## src/rtl/jstk2_pkg.sv

```systemverilog
// Shared types and constants for the PmodJSTK2 poll controller.
// Optional build macro used by this block: JSTK2_LED_EN (LED command frame).
package jstk2_pkg;

   typedef enum logic [2:0] {
      IDLE,
      SETUP,
      SEND,
      WAIT,
      GAP,
      HOLD
   } jstk2_state_t;

   localparam int JSTK2_FRAME_BYTES = 5;

   localparam logic [7:0] JSTK2_CMD_LED = 8'h84;
   localparam logic [7:0] JSTK2_CMD_NOP = 8'h00;

   typedef logic [2:0] jstk2_idx_t;

   localparam jstk2_idx_t JSTK2_LAST_IDX = jstk2_idx_t'(JSTK2_FRAME_BYTES - 1);

   // Saturating subtract, used to turn cycle budgets into timer load values
   function automatic int sat_sub(input int a, input int b);
      return (a > b) ? a - b : 0;
   endfunction

   function automatic int max3(input int a, input int b, input int c);
      int m;
      m = (a > b) ? a : b;
      return (m > c) ? m : c;
   endfunction

endpackage

```

## src/rtl/jstk2_delay_timer.sv

```systemverilog
// Loadable down-counter; done is high whenever the count sits at zero.
// A load of 0 therefore reports done on the very next cycle.
module jstk2_delay_timer #(
   parameter int WIDTH = 12
) (
   input  logic             clk,
   input  logic             rst,
   input  logic             load,
   input  logic [WIDTH-1:0] value,
   output logic             done
);

   logic [WIDTH-1:0] cnt;

   // Count the loaded value down to zero and park there
   always_ff @(posedge clk) begin
      // NOTE: registers take <= so every flop samples pre-edge values; = here would chain updates within one edge.
      if (rst) begin
         cnt <= '0;
      end else if (load) begin
         cnt <= value;
      end else if (cnt != '0) begin
         cnt <= cnt - 1'b1;
      end
   end

   assign done = (cnt == '0);

endmodule

```

## src/rtl/jstk2_poll_ctrl.sv

```systemverilog
// PmodJSTK2 transaction sequencer: polls a 5-byte SPI frame through an
// external byte engine, owns SS and inter-byte timing, decodes x/y/buttons.
// Build macro: JSTK2_LED_EN sends {0x84,R,G,B,0x00}; otherwise five 0x00.
module jstk2_poll_ctrl
   import jstk2_pkg::*;
#(
   parameter int POLL_CYC     = 1_000_000,
   parameter int SS_SETUP_CYC = 1500,
   parameter int BYTE_GAP_CYC = 1000,
   parameter int SS_HOLD_CYC  = 2500,
   parameter int TIMEOUT_CYC  = 100_000
) (
   input  logic        clk,
   input  logic        rst,
   input  logic        en,
   output logic        byte_start,
   output logic [7:0]  byte_tx,
   input  logic [7:0]  byte_rx,
   input  logic        byte_done,
   output logic        SS,
   output logic [9:0]  x_val,
   output logic [9:0]  y_val,
   output logic [1:0]  btn,
   output logic        sample_valid,
   output logic        err,
   input  logic [23:0] led_rgb
);

   // Load values absorb the FSM's own transition cycles so that the
   // observable SS/byte_start spacing equals the parameter exactly.
   localparam int SETUP_LD = sat_sub(SS_SETUP_CYC, 1);
   localparam int GAP_LD   = sat_sub(BYTE_GAP_CYC, 2);
   localparam int HOLD_LD  = sat_sub(SS_HOLD_CYC, 2);
   localparam int TW       = $clog2(max3(SETUP_LD, GAP_LD, HOLD_LD) + 2);
   localparam int PW       = $clog2(POLL_CYC + 1);
   localparam int OW       = $clog2(TIMEOUT_CYC + 1);

   jstk2_state_t   state;
   jstk2_idx_t     idx;
   logic [PW-1:0]  poll_cnt;
   logic           poll_tick;
   logic [OW-1:0]  to_cnt;
   logic           to_expired;
   logic           tmr_load;
   logic [TW-1:0]  tmr_value;
   logic           tmr_done;
   logic [7:0]     tx_byte;
   logic [7:0]     rx [0:3];
   logic           unused_rx_hi;

   assign poll_tick  = en && (poll_cnt == PW'(POLL_CYC - 1));
   assign to_expired = (to_cnt == OW'(TIMEOUT_CYC - 1));

   // Free-running poll period, held at zero while polling is disabled
   always_ff @(posedge clk) begin
      if (rst || !en) begin
         poll_cnt <= '0;
      end else if (poll_tick) begin
         poll_cnt <= '0;
      end else begin
         poll_cnt <= poll_cnt + 1'b1;
      end
   end

`ifdef JSTK2_LED_EN
   logic [23:0] led_q;

   // Freeze the colour at the SS-falling cycle so one frame is consistent
   always_ff @(posedge clk) begin
      if (rst) begin
         led_q <= '0;
      end else if (state == IDLE && poll_tick) begin
         led_q <= led_rgb;
      end
   end

   // Select the transmit byte for the current index
   always_comb begin
      case (idx)
         3'd0:    tx_byte = JSTK2_CMD_LED;
         3'd1:    tx_byte = led_q[23:16];
         3'd2:    tx_byte = led_q[15:8];
         3'd3:    tx_byte = led_q[7:0];
         default: tx_byte = JSTK2_CMD_NOP;
      endcase
   end
`else
   logic unused_led;
   assign unused_led = ^led_rgb;
   assign tx_byte    = JSTK2_CMD_NOP;
`endif

   // Timer reloads on the edge that enters SETUP, GAP or HOLD
   always_comb begin
      // NOTE: defaults first so every path assigns both outputs and no latch is inferred.
      tmr_load  = 1'b0;
      tmr_value = '0;
      case (state)
         IDLE: begin
            if (poll_tick) begin
               tmr_load  = 1'b1;
               tmr_value = TW'(SETUP_LD);
            end
         end
         WAIT: begin
            if (byte_done) begin
               tmr_load  = 1'b1;
               tmr_value = (idx == JSTK2_LAST_IDX) ? TW'(HOLD_LD) : TW'(GAP_LD);
            end else if (to_expired) begin
               tmr_load  = 1'b1;
               tmr_value = TW'(HOLD_LD);
            end
         end
         default: ;
      endcase
   end

   jstk2_delay_timer #(.WIDTH(TW)) u_timer (
      .clk   (clk),
      .rst   (rst),
      .load  (tmr_load),
      .value (tmr_value),
      .done  (tmr_done)
   );

   // Capture bytes 0..3; byte 4 is decoded straight from byte_rx at commit
   always_ff @(posedge clk) begin
      // NOTE: rx is a data store overwritten before every commit, so it carries no reset.
      if (state == WAIT && byte_done && idx != JSTK2_LAST_IDX) begin
         rx[idx[1:0]] <= byte_rx;
      end
   end

   assign unused_rx_hi = ^{rx[1][7:2], rx[3][7:2]};

   // Frame sequencer with registered SS, strobes and decoded outputs
   always_ff @(posedge clk) begin
      if (rst) begin
         state        <= IDLE;
         idx          <= '0;
         to_cnt       <= '0;
         SS           <= 1'b1;
         byte_start   <= 1'b0;
         byte_tx      <= '0;
         x_val        <= '0;
         y_val        <= '0;
         btn          <= '0;
         sample_valid <= 1'b0;
         err          <= 1'b0;
      end else begin
         byte_start   <= 1'b0;
         sample_valid <= 1'b0;
         err          <= 1'b0;
         case (state)
            IDLE: begin
               if (poll_tick) begin
                  SS    <= 1'b0;
                  idx   <= '0;
                  state <= SETUP;
               end
            end
            SETUP, GAP: begin
               if (tmr_done) begin
                  byte_start <= 1'b1;
                  byte_tx    <= tx_byte;
                  state      <= SEND;
               end
            end
            SEND: begin
               to_cnt <= '0;
               state  <= WAIT;
            end
            WAIT: begin
               if (byte_done) begin
                  if (idx != JSTK2_LAST_IDX) begin
                     idx   <= idx + 1'b1;
                     state <= GAP;
                  end else begin
                     SS           <= 1'b1;
                     x_val        <= {rx[1][1:0], rx[0]};
                     y_val        <= {rx[3][1:0], rx[2]};
                     btn          <= byte_rx[1:0];
                     sample_valid <= 1'b1;
                     state        <= HOLD;
                  end
               end else if (to_expired) begin
                  SS    <= 1'b1;
                  err   <= 1'b1;
                  state <= HOLD;
               end else begin
                  to_cnt <= to_cnt + 1'b1;
               end
            end
            HOLD: begin
               if (tmr_done) begin
                  state <= IDLE;
               end
            end
            default: state <= IDLE;
         endcase
      end
   end

endmodule

```

## config.mk

```make
export PLATFORM = asap7
export DESIGN_NAME = jstk2_poll_ctrl
export DESIGN_NICKNAME = d
export VERILOG_FILES = /design/src/rtl/jstk2_pkg.sv /design/src/rtl/jstk2_delay_timer.sv /design/src/rtl/jstk2_poll_ctrl.sv
export SDC_FILE = /design/constraint.sdc
export NUM_CORES = 1
export LEC_CHECK = 0
export BUFFER_PORTS_ARGS = -buffer_cell BUFx2_ASAP7_75t_R
export CELL_PAD_IN_SITES_DETAIL_PLACEMENT = 1
export CELL_PAD_IN_SITES_GLOBAL_PLACEMENT = 2
export CORE_MARGIN = 1
export CORE_UTILIZATION = 42
export CORNER = WC
export CTS_CLUSTER_SIZE = 28
export DETAILED_ROUTE_END_ITERATION = 8
export PLACE_DENSITY_LB_ADDON = 0.3
export SLEW_MARGIN = 15
export SYNTH_ARGS = -nofsm -noshare
export SYNTH_HDL_FRONTEND = slang
export SYNTH_HIERARCHICAL = 1
export SYNTH_MINIMUM_KEEP_SIZE = 0
export SYNTH_SLANG_ARGS = --single-unit
```

## constraint.sdc

```tcl
# times in ps, capacitances in fF
create_clock -name clk -period 1390 [get_ports clk]
set_input_delay 139 -clock clk [delete_from_list [all_inputs] [get_ports clk]]
set_output_delay 139 -clock clk [all_outputs]
set_load 10 [all_outputs]
```

==> results.yml, run 1 <==
run_status:
  status: "complete, no violations"
power:
  power_density_mw_per_mm2: 1953
  leakagePower_uw: 0.9672
  finalPower_uw: 149.5
  ir_worst_vdd_v: 0.0006524
sta:
  timing.slew.headroom_pct: 30.87
  layout_setup_ws_ps: 738.1
  worst_pin_slew_ps: 221.2
  drv_slew: 0
  setup_violations: 0
  fin_crit_ps: 651.9
  rsz0062_at_grt: "no"
  finalSetupTns_ps: 0
  min_period_over_period_pct: 46.90
  finalHoldViolations: 0
  finalClockSkew_ps: 8.683
  fmax_ghz: 1.534
yosys:
  yosys-top-cells-area: "DFFHQNx1 (39%), NAND2x1 (6.8%), BUFx6f (4.1%)"
  synthesis.instances: 570
  syn_area_per_cell_sq_um: 0.1313
  yosys.area.top_type_share_pct: 39.34
  synth_area_sq_um: 74.87
  ys_seq_area_share_pct: 39.34
  synthFlopType: "DFFHQNx1"
  ys_ff_latch: 101
  async_reset_ff_share_pct: 0
  synth_largest_area_cell: "DFFHQNx1"
  synth_cell_type_count: 39
  yosysWarningCount: 33
floorplan:
  die_y_um: 15.35
  dieArea_sq_um: 235.7
  initial_core_util_pct: 42.60
  die_w_um: 15.35
  coreArea_sq_um: 175.7
  num_rows: 49
  io_pins: 70
route:
  viasPerCell: 6.671
  antenna_left: 0
  drc: 0
  wirelength_um: 1231
  vias: 4496
  routedWlPerCell_um: 1.826
  drt_pre_antenna_iters: 2
  drt_iter0_markers: 111
global_routing:
  grt_util_m2_pct: 14.95
  grt_busiest_layer: "M2"
  grtUsageTotal_pct: 6.574
  global_route.usage.m4_pct: 1.908
  grt_pass1_vias: 4428
  grt_pass1_wl_um: 2013
  grt_max_degree: 42
  grt_use_m3_pct: 12.90
  grt_remaining_overflow: 0
cells_and_area:
  finish.utilization_pct: 43.58
  drive_gt1_share_pct: 30.38
  layout.nets: 607
  final_common_cell: "DFFHQNx1"
  stdcell_count: 674
  final_cell_mix: "DFFHQNx1 (101), INVx1 (60), NAND2x1 (58), BUFx2 (39), NOR2x1 (29)"
  final-seq-area_sq_um: 29.45
  num-fill-cells: 1115
  multi_input_area_sq_um: 35.81
  syn_to_final_growth_pct: 2.298
  antenna_cells: 0
clock_network:
  ctsHoldBuffers: 0
  cts.htree.levels: 3
  numCtsBuffers: 9
  cts_tree: "built"
  cts_setup_buffers: 0
  root_buffer: "BUFx4"
  cts_num_sinks: 101
  insertion_delay_ps: 100
  path_clk_slew_ps: 51
  post_cts_resized: 0
  ctsLongestPathBuffers: 2
worst_setup_path:
  cpPeakStageDelay_ps: 114
  critPathMaxFanout: 23
  crit_chain: "OR5x1, NOR2x1, AND4x1, AO21x1, BUFx2, INVx2, AND4x2, AOI211x1, OA211x2"
  slowest_stage: "DFFHQNx1"
  path_class: "register to register"
  required_ps: 1468
  critPathCaptureType: "register"
  crit_path_start_kind: "register"
  cp_num_buf_inv: 2
  crit_arrival_ps: 730
  path_delay_family: "simple AND/OR/NAND/NOR gates"
placed_design:
  pre_cts_slack_ps: 749.3
  hpwl_um: 874.8
  io_buffers: 37
  globalplace.congestion: 0.5223
  dp_cells: 656
flow_run:
  max-cap-violations: 0
min_path:
  holdCritPathClass: "input port to register"
[cell type report]
type | instances | area share, %
Timing Repair Buffer | 41 | 4.169
Tie cell | 8 | 0.4569
Inverter | 63 | 3.731
Multi-Input combinational cell | 347 | 46.75
Tap cell | 98 | 3.731
Sequential cell | 101 | 38.45
Clock buffer | 10 | 1.352
Clock inverter | 6 | 1.352
[Yosys cell counts, types with 9 or more instances]
| master | n |
|---|---|
| DFFHQNx1 | 101 |
| INVx1 | 60 |
| NAND2x1 | 58 |
| NOR2x1 | 29 |
| AND3x1 | 28 |
| AO21x1 | 28 |
| OA211x2 | 26 |
| AND2x2 | 25 |
| BUFx2 | 24 |
| BUFx6f | 21 |
| OR3x1 | 20 |
| AOI21x1 | 14 |
| OA21x2 | 14 |
| OR2x2 | 13 |
| OR4x1 | 13 |
| XNOR2x2 | 13 |
| AND4x1 | 9 |
[worst reg2reg max path, stage by stage (launching register included)]
cell      delay [ps]
DFFHQNx1         114
OR5x1             95
NOR2x1            37
AND4x1            80
AO21x1            38
BUFx2             88
INVx2             74
AND4x2            44
AOI211x1          18
OA211x2           44
[flip-flops by register name, summed over array words and instances, names as in the netlist]
register,cells
SS,1
btn,2
byte_start,1
err,1
idx,3
poll_cnt,20
rx,20
sample_valid,1
state,3
to_cnt,17
u_timer/cnt,12
x_val,10
y_val,10
[routing by layer]
| layer | part of all wire [%] | routed length [um] |
|---|---|---|
| M6 | 0 | 0 |
| M3 | 48 | 590 |
| M7 | 0 | 0 |
| M5 | 3.1 | 38 |
| M2 | 45 | 548 |
| M4 | 4.4 | 54 |
[power by group]
| part | leakage [uW] | total, uW | internal [uW] | switching (uW) |
|---|---|---|---|---|
| Clock | 0.0282 | 37.9 | 12.8 | 25.1 |
| Combinational | 0.667 | 34.0 | 18.8 | 14.6 |
| Sequential | 0.272 | 77.6 | 73.1 | 4.24 |
[kinds of logic (layout without fill, tap and decap cells)]
family	Yosys count	after routing	share of synthesized area, %
and+or+nand+nor	229	229	29.04
buffers and inverters	121	120	12.78
DFF	101	101	39.34
AOI/OAI and AO/OA	98	98	14.51
xor gates and xnor gates	20	20	4.284
other	1	8	0.05842
[final timing paths]
kind          startpoint             end  slack [ps]  depth (start not counted)
min           byte_rx[7]        rx[2][7]          66                          2
max reg2reg  poll_cnt[0]  u_timer/cnt[9]         738                          9
max          poll_cnt[0]  u_timer/cnt[9]         738                          9
min reg2reg    to_cnt[4]       to_cnt[4]          86                          1
[per-stage QoR]
stage          instance area, sq um  hold WS [ps]
3_5_place_dp                  74.17         87.64
5_1_grt                       76.59         56.76
6_report                      76.59         65.77
3_3_place_gp                  74.17         86.65
4_1_cts                       76.24         61.45
2_1_floorplan                 75.17         83.03
Note: power is estimated with default switching activity, not from simulation.
==> inputs of run 2 (changes only) <==
--- a/config.mk
+++ b/config.mk
@@ -9,7 +9,7 @@
 export CELL_PAD_IN_SITES_DETAIL_PLACEMENT = 1
 export CELL_PAD_IN_SITES_GLOBAL_PLACEMENT = 2
 export CORE_MARGIN = 1
-export CORE_UTILIZATION = 42
+export CORE_UTILIZATION = 39
 export CORNER = WC
 export CTS_CLUSTER_SIZE = 28
 export DETAILED_ROUTE_END_ITERATION = 8
==> constraint.sdc (replaced) <==
# times in ps, capacitances in fF
create_clock -name clk -period 600 [get_ports clk]
set_input_delay 60 -clock clk [delete_from_list [all_inputs] [get_ports clk]]
set_output_delay 60 -clock clk [all_outputs]
set_load 10 [all_outputs]
==> results.yml, run 2 (synthesized netlist as in run 1, its figures left out) <==
floorplan:
  die_y_um: 15.86
  die_w_um: 15.86
  num_rows: 51
  coreArea_sq_um: 190.4
  io_pins: 70
  initial_core_util_pct: 39.33
  dieArea_sq_um: 251.4
global_routing:
  grt_pass1_vias: 4526
  grt_pass1_wl_um: 2066
  grt_remaining_overflow: 0
  grt_use_m3_pct: 13.19
  global_route.usage.m4_pct: 1.701
  grt_max_degree: 29
  grt_util_m2_pct: 13.53
  grtUsageTotal_pct: 6.285
  grt_busiest_layer: "M2"
worst_setup_path:
  worst_path_most_repeated_cell: "NOR2x1"
  path_class: "register to register"
  required_ps: 676
  crit_path_start_kind: "register"
  path_delay_family: "simple AND/OR/NAND/NOR gates"
  path_depth: 8
  ff2ff_path_depth: 8
  crit_chain: "OR5x1, NOR2x1, AND4x1, AO21x1, BUFx3, NOR2x1, NAND2x1, OA211x2"
  slowest_stage: "DFFHQNx1"
  critPathCaptureType: "register"
  cpPeakStageDelay_ps: 115
  crit_arrival_ps: 603
  critPathMaxFanout: 13
  cp_num_buf_inv: 1
placed_design:
  hpwl_um: 915.2
  globalplace.congestion: 0.5502
  dpl_cell_area_sq_um: 74.88
  pre_cts_slack_ps: 79.45
  io_buffers: 37
route:
  antenna_left: 0
  viasPerCell: 6.543
  routedWlPerCell_um: 1.803
  drc: 0
  drt_pre_antenna_iters: 4
  drt_iter0_markers: 113
  wirelength_um: 1246
  vias: 4521
sta:
  setup_violations: 0
  finalHoldViolations: 0
  timing.slew.headroom_pct: 34.60
  min_period_over_period_pct: 87.83
  rsz0062_at_grt: "no"
  worst_pin_slew_ps: 209.3
  fmax_ghz: 1.898
  layout_setup_ws_ps: 73.02
  drv_slew: 0
  finalSetupTns_ps: 0
  fin_crit_ps: 527.0
  finalClockSkew_ps: 8.641
clock_network:
  cts_setup_buffers: 0
  ctsLongestPathBuffers: 2
  cts_tree: "built"
  root_buffer: "BUFx4"
  cts_num_sinks: 101
  insertion_delay_ps: 99
  numCtsBuffers: 9
  path_clk_slew_ps: 51
  cts.htree.levels: 3
cells_and_area:
  layout.nets: 620
  syn_to_final_growth_pct: 3.720
  finish.utilization_pct: 40.79
  drive_gt1_share_pct: 31.92
  multi_input_area_sq_um: 35.81
  final_common_cell: "DFFHQNx1"
  antenna_cells: 0
  final-seq-area_sq_um: 29.45
  num-fill-cells: 1158
  final_cell_mix: "DFFHQNx1 (101), INVx1 (60), NAND2x1 (58), BUFx2 (52), NOR2x1 (29)"
  final_area_sq_um: 77.65
power:
  power_density_mw_per_mm2: 4519
  ir_worst_vdd_v: 0.001367
  finalPower_uw: 350.9
  leakagePower_uw: 0.9773
run_status:
  status: "complete, no violations"
flow_run:
  max-cap-violations: 0
min_path:
  holdCritPathClass: "input port to register"
  hold_depth: 3
## run 2: repair_timing
| item | CTS | global route |
|---|---|---|
| hold endpoints to repair | 18 | 0 |
| hold buffers | 8 | 0 |
| resized for setup | 0 | 0 |
## run 2: worst paths after layout
path	from	endpoint	slack [ps]
setup / recovery	poll_cnt[0]	u_timer/cnt[9]	73
hold / removal	byte_rx[7]	rx[2][7]	19
setup reg to reg	poll_cnt[0]	u_timer/cnt[9]	73
hold reg to reg	to_cnt[4]	to_cnt[4]	86
## run 2: layout make-up
type | count | share of cell area [%]
multi-input cells | 347 | 46.11
tie cells | 8 | 0.4506
repair buffers | 54 | 5.182
flip-flops and latches | 101 | 37.93
well taps | 102 | 3.830
inverters | 63 | 3.680
clock inverters | 6 | 1.371
clock buffers | 10 | 1.446
## run 2: worst register-to-register path: cells and delay by family, from the launching register on
kind | cells | stage delay, ps
buffers and inverters | 1 | 65
flip-flops | 1 | 115
AND/OR/NAND/NOR | 5 | 234
AO/OA/AOI/OAI | 2 | 92
## run 2: power by group
group | leakage [uW] | total, uW | internal [uW] | switching, uW
Combinational | 0.675 | 82.2 | 45.0 | 36.6
Sequential | 0.272 | 178 | 169 | 8.47
Clock | 0.0301 | 90.6 | 32.6 | 58.0
## run 2: routing by layer
metal	vias to the layer above	wire length [um]
M1	1904	-
M2	2474	528
M3	111	616
M4	32	67
M5	0	34
M6	0	0
M7	-	0
## run 2: through the flow
stage,instances,hold slack [ps]
global placement,667,86.47
detailed placement,667,86.84
finish,691,18.68
global route,691,10.34
CTS,691,14.65
floorplan,577,72.72
==> inputs of run 3 (changes only) <==
--- a/config.mk
+++ b/config.mk
@@ -9,7 +9,7 @@
 export CELL_PAD_IN_SITES_DETAIL_PLACEMENT = 1
 export CELL_PAD_IN_SITES_GLOBAL_PLACEMENT = 2
 export CORE_MARGIN = 1
-export CORE_UTILIZATION = 39
+export CORE_UTILIZATION = 36
 export CORNER = WC
 export CTS_CLUSTER_SIZE = 28
 export DETAILED_ROUTE_END_ITERATION = 8
@@ -17,6 +17,4 @@
 export SLEW_MARGIN = 15
 export SYNTH_ARGS = -nofsm -noshare
 export SYNTH_HDL_FRONTEND = slang
-export SYNTH_HIERARCHICAL = 1
-export SYNTH_MINIMUM_KEEP_SIZE = 0
 export SYNTH_SLANG_ARGS = --single-unit
==> results.yml, run 3 <==
worst_setup_path:
  crit_chain: "OR5x2, OR5x1, OA31x2, OA211x2, XNOR2x2, AND2x2"
  ff2ff_path_depth: 6
  rrSetupSlack_ps: 52
  reg2reg_to: "to_cnt[6]"
  crit_path_start_kind: "register"
  slowest_stage: "DFFHQNx1"
  path_class: "register to register"
  crit_arrival_ps: 629
  critPathCaptureType: "register"
  reg2reg_from: "to_cnt[0]"
  path_depth: 6
  required_ps: 681
  path_delay_family: "simple AND/OR/NAND/NOR gates"
  cpPeakStageDelay_ps: 113
  critPathMaxFanout: 9
  cp_num_buf_inv: 0
placed_design:
  io_buffers: 37
  hpwl_um: 821.8
  globalplace.congestion: 0.5311
  pre_cts_slack_ps: 62.50
min_path:
  holdCritPathClass: "input port to register"
  whs_endpoint: "u_timer.cnt[2]"
  hold_path_startpoint: "byte_done"
  hold_depth: 3
floorplan:
  dieArea_sq_um: 249.4
  die_w_um: 15.79
  num_rows: 50
  die_y_um: 15.79
  io_pins: 70
  initial_core_util_pct: 36.99
  coreArea_sq_um: 185.2
clock_network:
  root_buffer: "BUFx4"
  cts_tree: "built"
  cts_setup_buffers: 0
  ctsHoldBuffers: 9
  numCtsBuffers: 9
  cts.htree.levels: 3
  path_clk_slew_ps: 51
  cts_num_sinks: 101
  insertion_delay_ps: 101
  post_cts_resized: 0
  ctsLongestPathBuffers: 2
power:
  leakagePower_uw: 0.9360
  finalPower_uw: 374.2
  p_switching_uw: 108.6
  clkPwrFrac_pct: 31.5
  power_switching_share_pct: 29.02
  ir_worst_vdd_v: 0.001553
  p_int_uw: 264.7
  power_density_mw_per_mm2: 5031
  combPwrFrac_pct: 20.6
  seqPwrFrac_pct: 47.9
route:
  drt_pre_antenna_iters: 3
  drt_iter0_markers: 94
  antenna_left: 0
  drc: 0
  vias: 4238
  dr_wl_m3_um: 571
  viasPerCell: 6.560
  wl_m4_um: 54
  m2Wirelength_um: 514
  wirelength_um: 1180
  routedWlPerCell_um: 1.827
sta:
  min_period_over_period_pct: 91.39
  layout_setup_ws_ps: 51.67
  fin_crit_ps: 548.3
  timing.slew.headroom_pct: 29.90
  finalSetupTns_ps: 0
  fmax_ghz: 1.824
  finalClockSkew_ps: 9.373
  worst_pin_slew_ps: 224.3
  rsz0062_at_grt: "no"
  finalHoldViolations: 0
  drv_slew: 0
  setup_violations: 0
  hold-worst-slack_ps: 7.104
global_routing:
  grtUsageTotal_pct: 6.078
  grt_pass1_wl_um: 1974
  grt_remaining_overflow: 0
  grt_max_degree: 43
  grt_pass1_vias: 4334
yosys:
  ys_seq_area_share_pct: 43.00
  synth_largest_area_cell: "DFFHQNx1"
  synthMostInstantiatedCell: "DFFHQNx1"
  synth_area_sq_um: 68.50
  synth_cell_type_count: 34
  async_reset_ff_share_pct: 0
  syn_area_per_cell_sq_um: 0.1300
  yosys-top-cells-area: "DFFHQNx1 (43%), NAND2x1 (7.8%), OA211x2 (6.1%)"
  synthesis.instances: 527
  synth_common_cells: "DFFHQNx1 (101), NAND2x1 (61), INVx1 (59), BUFx2 (52), OA211x2 (36)"
  yosys.area.top_type_share_pct: 43.00
  ys_ff_latch: 101
  yosysWarningCount: 1
  synthFlopType: "DFFHQNx1"
cells_and_area:
  final_cell_mix: "DFFHQNx1 (101), NAND2x1 (61), INVx1 (59), BUFx2 (53), OA211x2 (36)"
  finish.utilization_pct: 40.17
  final_common_cell: "DFFHQNx1"
  antenna_cells: 0
  layout.nets: 577
  syn_to_final_growth_pct: 8.599
  drive_gt1_share_pct: 32.23
  num-fill-cells: 1098
flow_run:
  max-cap-violations: 0
run_status:
  status: "complete, no violations"
[run 3: metrics by stage]
stage | area, sq um | cells
4_1_cts | 74.31 | 645
3_5_place_dp | 70.41 | 620
5_1_grt | 74.39 | 646
2_1_floorplan | 68.80 | 534
6_report | 74.39 | 646
3_3_place_gp | 70.41 | 620
[run 3: layer usage]
metal | track usage (%) | up-vias | part of all wire, %
M1 | - | 1752 | -
M2 | 13.38 | 2336 | 44
M5 | 1.983 | 0 | 3.3
M4 | 1.972 | 45 | 4.6
M3 | 12.28 | 105 | 48
M6 | 0 | 0 | 0
M7 | 0 | - | 0
[run 3: power by group through the flow]
stage               clock (uW)  combinational (uW)  sequential (uW)
floorplan                    0                70.9              185
global placement             0                76.0              186
CTS                        120                77.8              179
detailed placement           0                76.6              186
global route               125                81.8              180
finish                     118                77.2              179
[run 3: area by class of cell]
| type | count | area, sq um | area share, % |
|---|---|---|---|
| Inverter | 59 | 2.581 | 3.469 |
| Timing Repair Buffer | 55 | 4.068 | 5.468 |
| Multi-Input combinational cell | 307 | 31.77 | 42.71 |
| Tap cell | 100 | 2.916 | 3.920 |
| Sequential cell | 101 | 29.45 | 39.59 |
| Clock buffer | 11 | 1.793 | 2.411 |
| Clock inverter | 5 | 1.458 | 1.960 |
| Tie cell | 8 | 0.3499 | 0.4704 |
[run 3: cell families (layout without fill, tap and decap cells)]
group           after synthesis  in the layout  share of synthesized area [%]
flops                       101            101                          43.00
buf+inv                     118            130                          10.56
compound gates              110            110                          18.22
other cells                   1              8                        0.06386
simple gates                180            180                          24.18
xor+xnor                     17             17                          3.980
[run 3: worst min-delay path, cell delays in order]
cell	delay, ps
BUFx2	34
NAND3x1	24
AOI21x1	16
[run 3: how the worst max path moves through the flow]
| stage | startpoint | endpoint | slack (ps) |
|---|---|---|---|
| 4_1_cts | to_cnt[0] | to_cnt[6] | 52 |
| 6_report | to_cnt[0] | to_cnt[6] | 52 |
| 3_3_place_gp | to_cnt[0] | to_cnt[6] | 68 |
| 2_1_floorplan | poll_cnt[0] | poll_cnt[19] | 66 |
| 3_5_place_dp | to_cnt[0] | to_cnt[6] | 63 |
| 5_1_grt | to_cnt[0] | to_cnt[6] | 37 |
